### config.mk
export PLATFORM = ihp-sg13g2
export DESIGN_NAME = inst_fetch_queue
export DESIGN_NICKNAME = d
export VERILOG_FILES = /design/src/rtl/inst_fetch_queue.sv
export SDC_FILE = /design/constraint.sdc
export NUM_CORES = 1
export LEC_CHECK = 0
export ABC_AREA = 1
export BUFFER_PORTS_ARGS = -buffer_cell sg13g2_buf_2
export CORE_ASPECT_RATIO = 0.9
export CORE_MARGIN = 24
export CORE_UTILIZATION = 45
export DETAILED_ROUTE_END_ITERATION = 7
export PLACE_DENSITY = 0.68
export SLEW_MARGIN = 30
export SYNTH_ARGS = -nofsm -noshare
export SYNTH_HDL_FRONTEND = slang
export SYNTH_SLANG_ARGS = --single-unit
### constraint.sdc
create_clock -name clk -period 2.45 [get_ports clk]
set_input_delay 0.1225 -clock clk [delete_from_list [all_inputs] [get_ports clk]]
set_output_delay 0.1225 -clock clk [all_outputs]
set_load 0.1 [all_outputs]
### src/rtl/inst_fetch_queue.sv
// Instruction fetch queue: circular FIFO that carries {pc, inst} from fetch to decode.
// The head entry is shown one cycle after it is written, and there is no same-cycle bypass.
module inst_fetch_queue #(
    parameter int unsigned XLEN  = 64,
    parameter int unsigned DEPTH = 4
) (
    input  logic                       clk,
    input  logic                       reset,
    input  logic                       flush,
    input  logic                       in_valid,
    output logic                       in_ready,
    input  logic [XLEN-1:0]            in_pc,
    input  logic [31:0]                in_inst,
    output logic                       out_valid,
    input  logic                       out_ready,
    output logic [XLEN-1:0]            out_pc,
    output logic [31:0]                out_inst,
    output logic [$clog2(DEPTH+1)-1:0] count
);

    localparam int unsigned AW = (DEPTH > 1) ? $clog2(DEPTH) : 1;
    localparam int unsigned CW = $clog2(DEPTH + 1);
    localparam int unsigned EW = XLEN + 32;

    logic [EW-1:0] mem_q [DEPTH];
    logic [AW-1:0] head_q, head_d;
    logic [AW-1:0] tail_q, tail_d;
    logic [CW-1:0] count_q, count_d;
    logic          enq, deq;
    logic [EW-1:0] head_entry;

    // Handshake flags depend only on registered occupancy.
    assign in_ready  = (count_q < CW'(DEPTH));
    assign out_valid = (count_q != '0);
    assign count     = count_q;

    assign enq = in_valid  && in_ready;
    assign deq = out_valid && out_ready;

    assign head_entry = mem_q[head_q];
    assign out_pc     = out_valid ? head_entry[EW-1:32] : '0;
    assign out_inst   = out_valid ? head_entry[31:0]    : '0;

    // Next-state for the pointers and occupancy; the power-of-two depth makes the pointers wrap naturally.
    always_comb begin
        head_d  = head_q;
        tail_d  = tail_q;
        count_d = count_q;
        if (enq) begin
            tail_d = tail_q + AW'(1);
        end
        if (deq) begin
            head_d = head_q + AW'(1);
        end
        case ({enq, deq})
            2'b10:   count_d = count_q + CW'(1);
            2'b01:   count_d = count_q - CW'(1);
            default: count_d = count_q;
        endcase
        if (flush) begin
            head_d  = '0;
            tail_d  = '0;
            count_d = '0;
        end
    end

    always_ff @(posedge clk) begin
        if (!reset) begin
            head_q  <= '0;
            tail_q  <= '0;
            count_q <= '0;
        end else begin
            head_q  <= head_d;
            tail_q  <= tail_d;
            count_q <= count_d;
        end
    end

    // Storage is not reset; a write that lands in a flush or reset cycle is dropped.
    always_ff @(posedge clk) begin
        if (reset && !flush && enq) begin
            mem_q[tail_q] <= {in_pc, in_inst};
        end
    end

endmodule

## Word level (Yosys, flattened, before mapping)

Memories as Yosys holds them, arrays and structs flattened. A register that Yosys moved wholly into a read port is not among the register bits.
Index checks and enable logic that the tools add are counted.

| operators by class | value |
|---|---|
| equality and inequality tests | 2 |
| reductions and logical operators | 8 |
| muxes and demuxes | 7 |
| bitwise operators | 1 |
| order comparisons | 1 |
| add/subtract/negate cells | 4 |

Operator list:

| operator | count |
|---|---|
| $mux W64 | 1 |
| $mux W32 | 1 |
| $pmux W3 S2 | 1 |
| $add A2 B1 Y2 const B | 2 |
| $logic_and A1 B1 Y1 | 4 |
| $mux W2 | 2 |
| $add A3 B1 Y3 const B | 1 |
| $lt A3 B3 Y1 const B | 1 |
| $reduce_bool A3 Y1 | 1 |
| $sub A3 B1 Y3 const B | 1 |
| $eq A2 B1 Y1 const B | 1 |
| $eq A2 B2 Y1 const B | 1 |
| $mux W1 | 2 |
| $reduce_bool A2 Y1 | 1 |
| $reduce_or A2 Y1 | 1 |
| $logic_not A1 Y1 | 1 |
| $not A1 Y1 | 1 |

| storage, ports and cells | value |
|---|---|
| logic and storage cells | 27 |
| bits in writable memories | 384 |
| memories | 1 |
| bits of input ports | 101 |
| bits in registers | 7 |

Memory list:

| memory | words | bits a word | rd ports | clocked after Yosys merged registers in | wr ports | RTL line | text |
|---|---|---|---|---|---|---|---|
| mem_q | 4 | 96 | 1 | 1 | 1 | 25 | `logic [EW-1:0] mem_q [DEPTH];` |

## Logic depth before layout (Yosys ltp)

Gate-level depths: netlist of the first run.

| logic depth | value |
|---|---|
| depth after elaboration | 5 |
| depth in mapped cells | 9 |
| mapped depth without buffers | 7 |

## Least setup slack after synthesis of the first run

Ideal clock, no wire load.

| timing path | value |
|---|---|
| kind | flip-flop to output port |
| start | register count_q[2] (netlist: count[2]) |
| end | output out_inst[0] |
| path slack | 0.526 ns |
| buffers on the path | 3 |
| cell stages (with the launch flop) | 8 |
| data required time | 2.328 ns |
| arrival time | 1.801 ns |
| cell sequence | dfrbpq_1 > inv_8 > nand2_1 > buf_4 > inv_4 > buf_8 > buf_2 > a21oi_1 |

| between the ends | value |
|---|---|
| cells in the longest elaborated chain, start to end | 2 |

Ends and longest elaborated chain:

| what | RTL line | text |
|---|---|---|
| start, declared | 28 | `logic [CW-1:0] count_q, count_d;` |
| start signal, assigned | 75 | `count_q <= count_d;` |
| $reduce_bool A3 Y1 | 34 | `assign out_valid = (count_q != '0);` |
| via out_valid | 14 | `output logic out_valid,` |
| $mux W32 | 42 | `assign out_inst = out_valid ? head_entry[31:0] : '0;` |
| end, declared | 17 | `output logic [31:0] out_inst,` |

The timed path passes the listed nets, and every way through them passes these cells.

## Final worst setup path of the first run

| timing path | value |
|---|---|
| start | register count_q[1] (netlist: count[1]) |
| end | output out_pc[44] |

| between the ends | value |
|---|---|
| cells in the longest elaborated chain, start to end | 2 |

Ends and longest elaborated chain:

| what | RTL line | text |
|---|---|---|
| $reduce_bool A3 Y1 | 34 |  |
| $mux W64 | 41 | `assign out_pc = out_valid ? head_entry[EW-1:32] : '0;` |
| end, declared | 16 | `output logic [XLEN-1:0] out_pc,` |

Every way passes these cells.

==> flow_summary.toml, run 1 <==
[run_status]
status = "finished, final reports clean"

[power_and_ir_drop]
comb_power_share_pct = 9.4
leakagePower_nw = 2400
power.sequential.fraction_pct = 56.9
netSwitchingFraction_pct = 18.4
internal-power_w = 0.0141
cellPowerDensity_nw_per_um2 = 411
p_switching_w = 0.00319
total_power_w = 0.0173
clock_power_share_pct = 33.8
vdd_drop_max_uv = 16700

[global_routing]
antenna_found_initial = 0
global_route.overflow_total = 0
grt_pass1_vias = 16150
pin_count_of_the_biggest_net_entering_global_routing = 9
grt_pass1_wl_um = 105000
groute.usage.overall_pct = 8.11

[clock_tree]
cts-hold-fix-buffers = 0
clock_latency_late_sink_ns = 0.28
cts_post_setup_buffers_inserted = 0
clock_tree.buffer_depth = 3
cts.clk_slew.worst_paths_ns = 0.02
cts_root_buf = "sg13g2_buf_16"
cts_tree = "built"
cts.repair.resized = 0
numCtsBuffers = 59
cts_num_sinks = 393
cts-htree-levels = 3

[timing]
rsz0062_at_grt = "false"
fmax_mhz = 517
min_period_over_period_pct = 79.0
drv_fanout = 0
tns_ns = 0
transition_time_of_the_tightest_slew_check_pin_ns = 0.259
finalMaxSlewViolations = 0
slew_headroom_pct = 89.7
fin_worst_skew_ns = 0.00634
finalHoldViolations = 0
report.final.setup_viol = 0
whs_ns = 0.0766
final_period_minus_worst_setup_slack_ns = 1.94

[route]
routed_wl_um = 67500
drt-wirelength-per-cell_um = 23.3
detailedRoute.firstPassIterationCount = 5
detailroute.via_count = 15578
wl_metal2_um = 36200
metal4RoutedLength_um = 1020
highest-signal-layer = "Metal5"
drc = 0
metal3_wl_um = 30300
route.antenna.remaining_nets = 0
drt_iter0_markers = 648
via_per_inst = 5.39

[placed_design]
place.detailed.hpwl_um = 52800
place.gp.congestion = 0.529
portBuffers = 201

[layout]
num_antenna_cells = 0
layout-area-overhead-vs-synth_pct = 20.0
fraction_of_final_layout_cells_with_drive_strength_greater_than_1_pct = 9.92
final_nets = 2987

[floorplan]
tapcells = 0
rows = 69
initial_utilization_pct = 45.8
ios = 202
floorplan.die.height_um = 313
core_area_sq_um = 76700
fp.dieW_um = 342
die_outline_area_sq_um = 107000

[critical_path]
timing_worst_setup_path_type = "reg2out"
critical_path.endpoint_type = "primary output"
cp_slowest_cell = "sg13g2_dfrbpq_1"
worst_path_dominant_cell_family = "buffers and inverters"
crit_buf_inv = 5
critPathMaxFanout = 8
max_stage_delay_ns = 0.21
critical_path.cell_chain = "nor2_1 > nand2_1 > inv_4 > buf_1 > buf_2 > buf_1 > a21oi_1 > buf_2"
timing.critical_path.arrival_ns = 1.81
worstPathRequired_ns = 2.33
timing.critical_path.from_type = "register"

[synth]
synth-compound-area-share_pct = 17.5
netlist_area_sq_um = 35100
synth_xor_area_share_pct = 0
seq_area_frac_synth_pct = 54.8
yosysWarningCount = 1
post-synth-top-area-cell = "sg13g2_dfrbpq_1"
yosys_register_bits = 393
syn_area_per_cell_sq_um = 16.4
synth_top_cells_by_area = "sg13g2_dfrbpq_1 55%, sg13g2_o21ai_1 12%, sg13g2_nand2_1 8.1%"
netlist_instances = 2146
dominantRegCellSynth = "sg13g2_dfrbpq_1"
synthTopCellsByCount = "481 x sg13g2_o21ai_1, 393 x sg13g2_dfrbpq_1, 391 x sg13g2_nand2_1, 199 x sg13g2_inv_1, 196 x sg13g2_a21oi_1"
synth_comb_area_leader = "compound AO/OA/AOI/OAI gates"
synthMostInstantiatedCell = "sg13g2_o21ai_1"
post_synthesis_mux_area_share_pct = 0
synth_simple_gate_area_share_pct = 16.2
post_synth_num_cell_types = 24
netlist.area_leader.share_pct = 54.8

[flow_run]
drv.max_cap_violation_count = 0

[hold_path]
worst_hold_path_type = "in2reg"
cells in the final DEF (no fill, tap or decap):
cell type and count:
sg13g2_nor2_2 2, sg13g2_buf_2 197, sg13g2_dfrbpq_1 393, sg13g2_a21oi_1 196, sg13g2_and2_1 1, sg13g2_nand3_1 103, sg13g2_inv_8 1, sg13g2_inv_2 1
sg13g2_nor2b_2 1, sg13g2_inv_4 1, sg13g2_o21ai_1 481, sg13g2_inv_1 200, sg13g2_nand2_1 391, sg13g2_nor2b_1 1, sg13g2_tiehi 393, sg13g2_nand4_1 2
sg13g2_buf_8 5, sg13g2_buf_1 242, sg13g2_nor2_1 4, sg13g2_buf_16 75, sg13g2_buf_4 1, sg13g2_nor3_1 4, sg13g2_nand2b_1 194, sg13g2_nand2_2 3
layer usage:
metal | GRT usage (%) | vias up
Metal5 | 0 | -
Metal4 | 0.0711 | 2
Metal3 | 13.4 | 168
Metal2 | 19.6 | 7008
Metal1 | - | 8400
power by group through the flow:
stage | Clock [W] | Sequential, W | Combinational [W]
finish | 0.00585 | 0.00986 | 0.00163
global route | 0.00616 | 0.00991 | 0.00179
CTS | 0.00592 | 0.00986 | 0.00163
detailed placement | 0 | 0.00992 | 0.00162
global placement | 0 | 0.00990 | 0.00158
floorplan | 0 | 0.00985 | 0.00125
layout make-up:
class	count	area, sq um
timing repair buffer	454	4080
inverter	202	1120
clock buffer	66	2990
fill	4279	34600
multi-input combinational	1383	11800
sequential	393	19300
clock inverter	1	5.44
tie	393	2850
per-stage QoR:
step | util [%] | worst slack [ns] | std cells | instance area [sq um]
after detailed placement | 51.0 | 0.805 | 2825 | 39200
final | 54.9 | 0.514 | 2892 | 42200
after global routing | 54.9 | 0.298 | 2892 | 42200
after global placement | 51.0 | 0.833 | 2825 | 39200
after CTS | 54.9 | 0.453 | 2892 | 42200
after floorplan | - | 0.526 | 2538 | 38000
path summary, 6_finish.rpt:
path / start / end / slack, ns / cells past startpoint
worst min-delay path: in_inst[14] / mem_q[0][14] / 0.08 / 3
worst min register to register: mem_q[1][26] / mem_q[1][26] / 0.28 / 2
worst max register to register: count[2] / mem_q[0][16] / 0.87 / 10
worst max-delay path: count[1] / out_pc[44] / 0.51 / 8
worst min-delay path: stages:
cell	delay [ns]
sg13g2_buf_2	0.06
sg13g2_inv_1	0.07
sg13g2_o21ai_1	0.07
cell families (layout without fill, tap and decap cells):
group / Yosys count / count (layout)
other: 1 / 393
AOI/OAI and AO/OA: 677 / 677
and+or+nand+nor: 706 / 706
buffers and inverters: 369 / 723
DFF: 393 / 393
registers in the layout, summed over array words and instances, names as in the netlist, named ones only:
name	flops
mem_q	384
tail_q	2
head_q	2
count	3
Note: power is estimated with default switching activity, not from simulation.
==> run 2: changes to the inputs <==
--- a/config.mk
+++ b/config.mk
@@ -11,7 +11,7 @@
 export CORE_MARGIN = 24
 export CORE_UTILIZATION = 45
 export DETAILED_ROUTE_END_ITERATION = 7
-export PLACE_DENSITY = 0.68
+export PLACE_DENSITY = 0.71
 export SLEW_MARGIN = 30
 export SYNTH_ARGS = -nofsm -noshare
 export SYNTH_HDL_FRONTEND = slang
==> constraint.sdc (replaced) <==
create_clock -name clk -period 1.6 [get_ports clk]
set_input_delay 0.08 -clock clk [delete_from_list [all_inputs] [get_ports clk]]
set_output_delay 0.08 -clock clk [all_outputs]
set_load 0.1 [all_outputs]
==> run 2 against run 1 <==
Against the previous run: via count increased by 2.9%; die area unchanged; final cell count is 1.2% higher; register-to-register slack lost 0.60 ns; critical path type unchanged; largest power group unchanged.
==> flow_summary.toml, run 2 (same netlist as run 1, synthesis figures left out) <==
[timing]
timing.final.ws_setup_ns = 0.147
fmax_mhz = 688
whs_ns = 0.0438
finalMaxSlewViolations = 0
fin_worst_skew_ns = 0.00633
min_period_over_period_pct = 90.8
final_period_minus_worst_setup_slack_ns = 1.45
transition_time_of_the_tightest_slew_check_pin_ns = 0.267
finalHoldViolations = 0
report.final.setup_viol = 0
tns_ns = 0
slew_headroom_pct = 89.3
drv_fanout = 0

[placed_design]
place.gp.congestion = 0.521
dpl_worst_slack_ns = 0.121
place.detailed.hpwl_um = 54900
dp.cells = 2848
portBuffers = 201

[power_and_ir_drop]
leakagePower_nw = 2280
power.sequential.fraction_pct = 55.4
vdd_drop_max_uv = 32700
internal-power_w = 0.0222
comb_power_share_pct = 11.7
cellPowerDensity_nw_per_um2 = 587
clock_power_share_pct = 32.9
netSwitchingFraction_pct = 18.6
p_switching_w = 0.00506

[global_routing]
grt_pass1_vias = 16546
groute.layer.metal4.usage_pct = 0.107
pin_count_of_the_biggest_net_entering_global_routing = 9
global_route.overflow_total = 0
groute.usage.overall_pct = 8.53
antenna_found_initial = 0
grt.metal3_usage_pct = 13.5
grt_pass1_wl_um = 110000
grt.busiest_layer = "Metal2"
metal2_usage_pct = 21.3

[layout]
fin_cells = 2928
layout_commonest_cell = "sg13g2_o21ai_1"
fraction_of_final_layout_cells_with_drive_strength_greater_than_1_pct = 15.6
layout_common_cells = "481 x sg13g2_o21ai_1, 393 x sg13g2_dfrbpq_1, 393 x sg13g2_tiehi, 390 x sg13g2_nand2_1, 199 x sg13g2_inv_1"
num_antenna_cells = 0
top_register = "mem_q"
filler_instances = 3935
layout-area-overhead-vs-synth_pct = 32.1
max_ffs_per_register = 384
final_nets = 3023

[clock_tree]
cts.clk_slew.worst_paths_ns = 0.02
clock_latency_late_sink_ns = 0.28
cts_tree = "built"
cts-htree-levels = 3
cts_num_sinks = 393
clock_tree.buffer_depth = 3
numCtsBuffers = 59
cts_root_buf = "sg13g2_buf_16"

[floorplan]
fp.dieW_um = 342
tapcells = 0
initial_utilization_pct = 45.8
die_outline_area_sq_um = 107000
floorplan.die.height_um = 313
rows = 69
ios = 202
core_area_sq_um = 76700

[critical_path]
cp_slowest_cell = "sg13g2_dfrbpq_1"
max_stage_delay_ns = 0.20
timing.reg2reg.worst_path_depth = 8
timing.critical_path.arrival_ns = 1.37
critical_path.cell_chain = "inv_2 > buf_8 > buf_8 > buf_2 > buf_4 > nand2b_1 > nand3_1 > a21oi_2 > buf_16"
capturing_element_of_the_worst_setup_path = "out_pc[49]"
critPathMaxFanout = 8
r2r_start = "count[2]"
timing.critical_path.from_type = "register"
worstPathRequired_ns = 1.52
critical_path.endpoint_type = "primary output"
r2r_setup_slack_ns = 0.27
timing_worst_setup_path_type = "reg2out"
cp_most_frequent_cell = "sg13g2_buf_8"
timing.rr.end = "mem_q[0][93]"

[run_status]
status = "finished, final reports clean"

[route]
metal3_wl_um = 30300
detailedRoute.firstPassIterationCount = 5
metal4RoutedLength_um = 1560
wl_metal2_um = 39200
drc = 0
via_per_inst = 5.47
detailroute.via_count = 16023
drt-wirelength-per-cell_um = 24.3
route.antenna.remaining_nets = 0
routed_wl_um = 71100
drt_iter0_markers = 819

[hold_path]
worst_hold_path_type = "in2reg"

[flow_run]
drv.max_cap_violation_count = 0
[run 2: stage by stage]
step	utilization, %	total power, W	instance area [sq um]
floorplan	-	0.0170	38200
global placement	55.9	0.0182	42900
detailed placement	55.9	0.0183	42900
CTS	60.1	0.0273	46100
global route	60.4	0.0280	46400
finish	60.4	0.0272	46400
[run 2: final cells by class]
type                            instances  area, sq um  area share (%)
Sequential cell                       393        19300            41.5
Multi-Input combinational cell       1383        12300            26.5
Timing Repair Buffer                  490         7850            16.9
Clock buffer                           66         2990            6.45
Tie cell                              393         2850            6.15
Inverter                              202         1130            2.43
Clock inverter                          1         5.44          0.0117
[run 2: what timing repair did]
action	CTS	global route
hold buffers	11	0
hold endpoints to repair	28	0
cloned	0	0
endpoints found under the setup margin	69	79
pin swaps	1	8
resized for setup	25	64
setup buffers	0	2
[run 2: power by group through the flow]
stage	registers, W	clock network (W)	logic [W]
final	0.0151	0.00895	0.00319
after global routing	0.0152	0.00939	0.00345
after CTS	0.0151	0.00903	0.00315
after detailed placement	0.0152	0	0.00309
after global placement	0.0152	0	0.00303
after floorplan	0.0151	0	0.00197
[run 2: how the worst min path moves through the flow]
stage / from / endpoint / slack, ns / depth (start not counted)
after floorplan: in_inst[10] / mem_q[1][10] / 0.23 / 2
after global placement: mem_q[0][69] / mem_q[0][69] / 0.28 / 2
after detailed placement: mem_q[1][25] / mem_q[1][25] / 0.28 / 2
after CTS: in_inst[15] / mem_q[1][15] / 0.0005 / 3
after global routing: in_inst[15] / mem_q[1][15] / 0.0005 / 3
final: in_pc[33] / mem_q[0][65] / 0.04 / 3
[run 2: per-layer routing]
layer | part of all wire [%] | up-vias
Metal5 | 0 | -
Metal4 | 2.2 | 0
Metal3 | 43 | 267
Metal2 | 55 | 7274
Metal1 | - | 8482
[run 2: critical path, delay by kind of cell, from the launching register on]
| kind | cells | cell delay (ns) |
|---|---|---|
| buf+inv | 6 | 0.55 |
| flops | 1 | 0.20 |
| simple gates | 2 | 0.18 |
| compound gates | 1 | 0.15 |
==> run 3: changes to the inputs <==
--- a/config.mk
+++ b/config.mk
@@ -11,7 +11,7 @@
 export CORE_MARGIN = 24
 export CORE_UTILIZATION = 45
 export DETAILED_ROUTE_END_ITERATION = 7
-export PLACE_DENSITY = 0.71
+export PLACE_DENSITY_LB_ADDON = 0.08
 export SLEW_MARGIN = 30
 export SYNTH_ARGS = -nofsm -noshare
 export SYNTH_HDL_FRONTEND = slang
==> run 3 against run 2 <==
Against the previous run: clock skew is 0.00069 ns lower; final area is 0.21% higher; flip-flop and latch count stayed put; global-route usage is 0.085 points lower; largest cell class unchanged.
==> flow_summary.toml, run 3 (same netlist as run 1, synthesis figures left out) <==
[layout]
max_ffs_per_register = 384
multi_input_area_sq_um = 12300
num_antenna_cells = 0
finalInstanceArea_sq_um = 46500
fraction_of_final_layout_cells_with_drive_strength_greater_than_1_pct = 15.3
layout_common_cells = "481 x sg13g2_o21ai_1, 393 x sg13g2_tiehi, 392 x sg13g2_dfrbpq_1, 390 x sg13g2_nand2_1, 200 x sg13g2_buf_1"
filler_instances = 4008
layout-area-overhead-vs-synth_pct = 32.4
layout_commonest_cell = "sg13g2_o21ai_1"
regArea_sq_um = 19300
final_nets = 3029
top_register = "mem_q"

[power_and_ir_drop]
internal-power_w = 0.0222
p_switching_w = 0.00505
comb_power_share_pct = 11.6
netSwitchingFraction_pct = 18.5
leakagePower_nw = 2260
total_power_w = 0.0272
cellPowerDensity_nw_per_um2 = 585
power.sequential.fraction_pct = 55.5
vdd_drop_max_uv = 11400
clock_power_share_pct = 32.9

[clock_tree]
cts_root_buf = "sg13g2_buf_16"
cts.clk_slew.worst_paths_ns = 0.02
clock_tree.buffer_depth = 3
cts-htree-levels = 3
cts_num_sinks = 393
cts_tree = "built"
clock_latency_late_sink_ns = 0.28
numCtsBuffers = 59

[critical_path]
timing.critical_path.arrival_ns = 1.39
timing.critical_path.from_type = "register"
timing_worst_setup_path_type = "reg2out"
worstPathRequired_ns = 1.52
critPathMaxFanout = 8
critical_path.endpoint_type = "primary output"

[placed_design]
portBuffers = 201
place.gp.congestion = 0.514
place.detailed.hpwl_um = 54900
post_dp_cell_area_sq_um = 43100

[timing]
transition_time_of_the_tightest_slew_check_pin_ns = 0.278
finalMaxSlewViolations = 0
final_period_minus_worst_setup_slack_ns = 1.47
min_period_over_period_pct = 92.0
whs_ns = 0.0471
slew_headroom_pct = 88.9
fmax_mhz = 679
report.final.setup_viol = 0
finalHoldViolations = 0
rsz0062_at_grt = "false"
drv_fanout = 0
fin_worst_skew_ns = 0.00564

[route]
wl_metal2_um = 38200
drt-wirelength-per-cell_um = 24.0
drt_iter0_markers = 771
detailroute.via_count = 15908
routed_wl_um = 70300
via_per_inst = 5.42
detailedRoute.firstPassIterationCount = 5
metal4RoutedLength_um = 1430
highest-signal-layer = "Metal5"
route.antenna.remaining_nets = 0
metal3_wl_um = 30700
drc = 0

[global_routing]
groute.usage.overall_pct = 8.45
grt_pass1_wl_um = 109000
global_route.overflow_total = 0
antenna_found_initial = 0
grt_pass1_vias = 16354
pin_count_of_the_biggest_net_entering_global_routing = 9

[floorplan]
fp.dieW_um = 342
floorplan.die.height_um = 313
die_outline_area_sq_um = 107000
core_area_sq_um = 76700
rows = 69
initial_utilization_pct = 45.8
tapcells = 0
ios = 202

[hold_path]
worst_hold_path_type = "in2reg"

[flow_run]
drv.max_cap_violation_count = 0

[run_status]
status = "finished, final reports clean"
==> run 3: changes by cell type in the layout (fill, tap and decap cells not counted), moves of 3 or more <==
| cell | delta |
|---|---|
| sg13g2_a21oi_1 | +4 |
| sg13g2_a21oi_2 | -4 |
| sg13g2_buf_1 | +17 |
| sg13g2_buf_2 | -15 |
| sg13g2_buf_8 | +9 |
| sg13g2_dlygate4sd3_1 | -5 |
| sg13g2_inv_4 | +3 |
==> run 3: per-stage QoR <==
| stage | TNS, ns | cells | setup WS [ns] | utilization, % |
|---|---|---|---|---|
| floorplan | -12.24 | 2538 | -0.281 | - |
| global placement | 0 | 2857 | 0.110 | 56.2 |
| detailed placement | 0 | 2857 | 0.101 | 56.2 |
| CTS | 0 | 2930 | 0.00351 | 60.3 |
| global route | 0 | 2934 | 0.00120 | 60.6 |
| finish | 0 | 2934 | 0.128 | 60.6 |
==> run 3: cell type report <==
type	instances	area share, %
Clock buffer	66	6.44
Tie cell	393	6.14
Clock inverter	1	0.0117
Timing Repair Buffer	496	17.1
Multi-Input combinational cell	1383	26.4
Inverter	202	2.43
Sequential cell	393	41.4
==> run 3: power by group through the flow <==
stage,sequential (W),combinational (W),clock (W)
3_5_place_dp,0.0152,0.00309,0
5_1_grt,0.0152,0.00342,0.00941
2_1_floorplan,0.0151,0.00197,0
4_1_cts,0.0151,0.00313,0.00906
6_report,0.0151,0.00315,0.00896
3_3_place_gp,0.0152,0.00304,0
==> run 3: metal layers <==
layer / vias to the layer above / track usage (%)
Metal2: 7180 / 20.7
Metal5: - / 0
Metal4: 5 / 0.0593
Metal1: 8496 / -
Metal3: 227 / 13.7
==> run 3: final timing paths <==
| kind | to | slack (ns) | cells after the start | start |
|---|---|---|---|---|
| max | out_inst[23] | 0.13 | 7 | register |
| min reg2reg | mem_q[0][89] | 0.28 | 2 | mem_q[0][89] |
| min | mem_q[0][79] | 0.05 | 3 | in_pc[47] |
| max reg2reg | mem_q[3][11] | 0.24 | 11 | count[2] |
==> run 3: worst max-delay path, stage by stage, from the launching register on <==
cell and delay [ns]:
sg13g2_dfrbpq_2 0.22, sg13g2_buf_1 0.12, sg13g2_buf_2 0.15, sg13g2_buf_2 0.14
sg13g2_nand2b_1 0.06, sg13g2_nand3_1 0.08, sg13g2_a21oi_1 0.19, sg13g2_buf_16 0.14
==> run 3: timing repair <==
item | CTS | global route
endpoints found under the hold margin | 18 | 0
resized for setup | 23 | 39
hold buffers | 6 | 0
setup buffers | 0 | 4
endpoints found under the setup margin | 95 | 91
pin swaps | 0 | 2
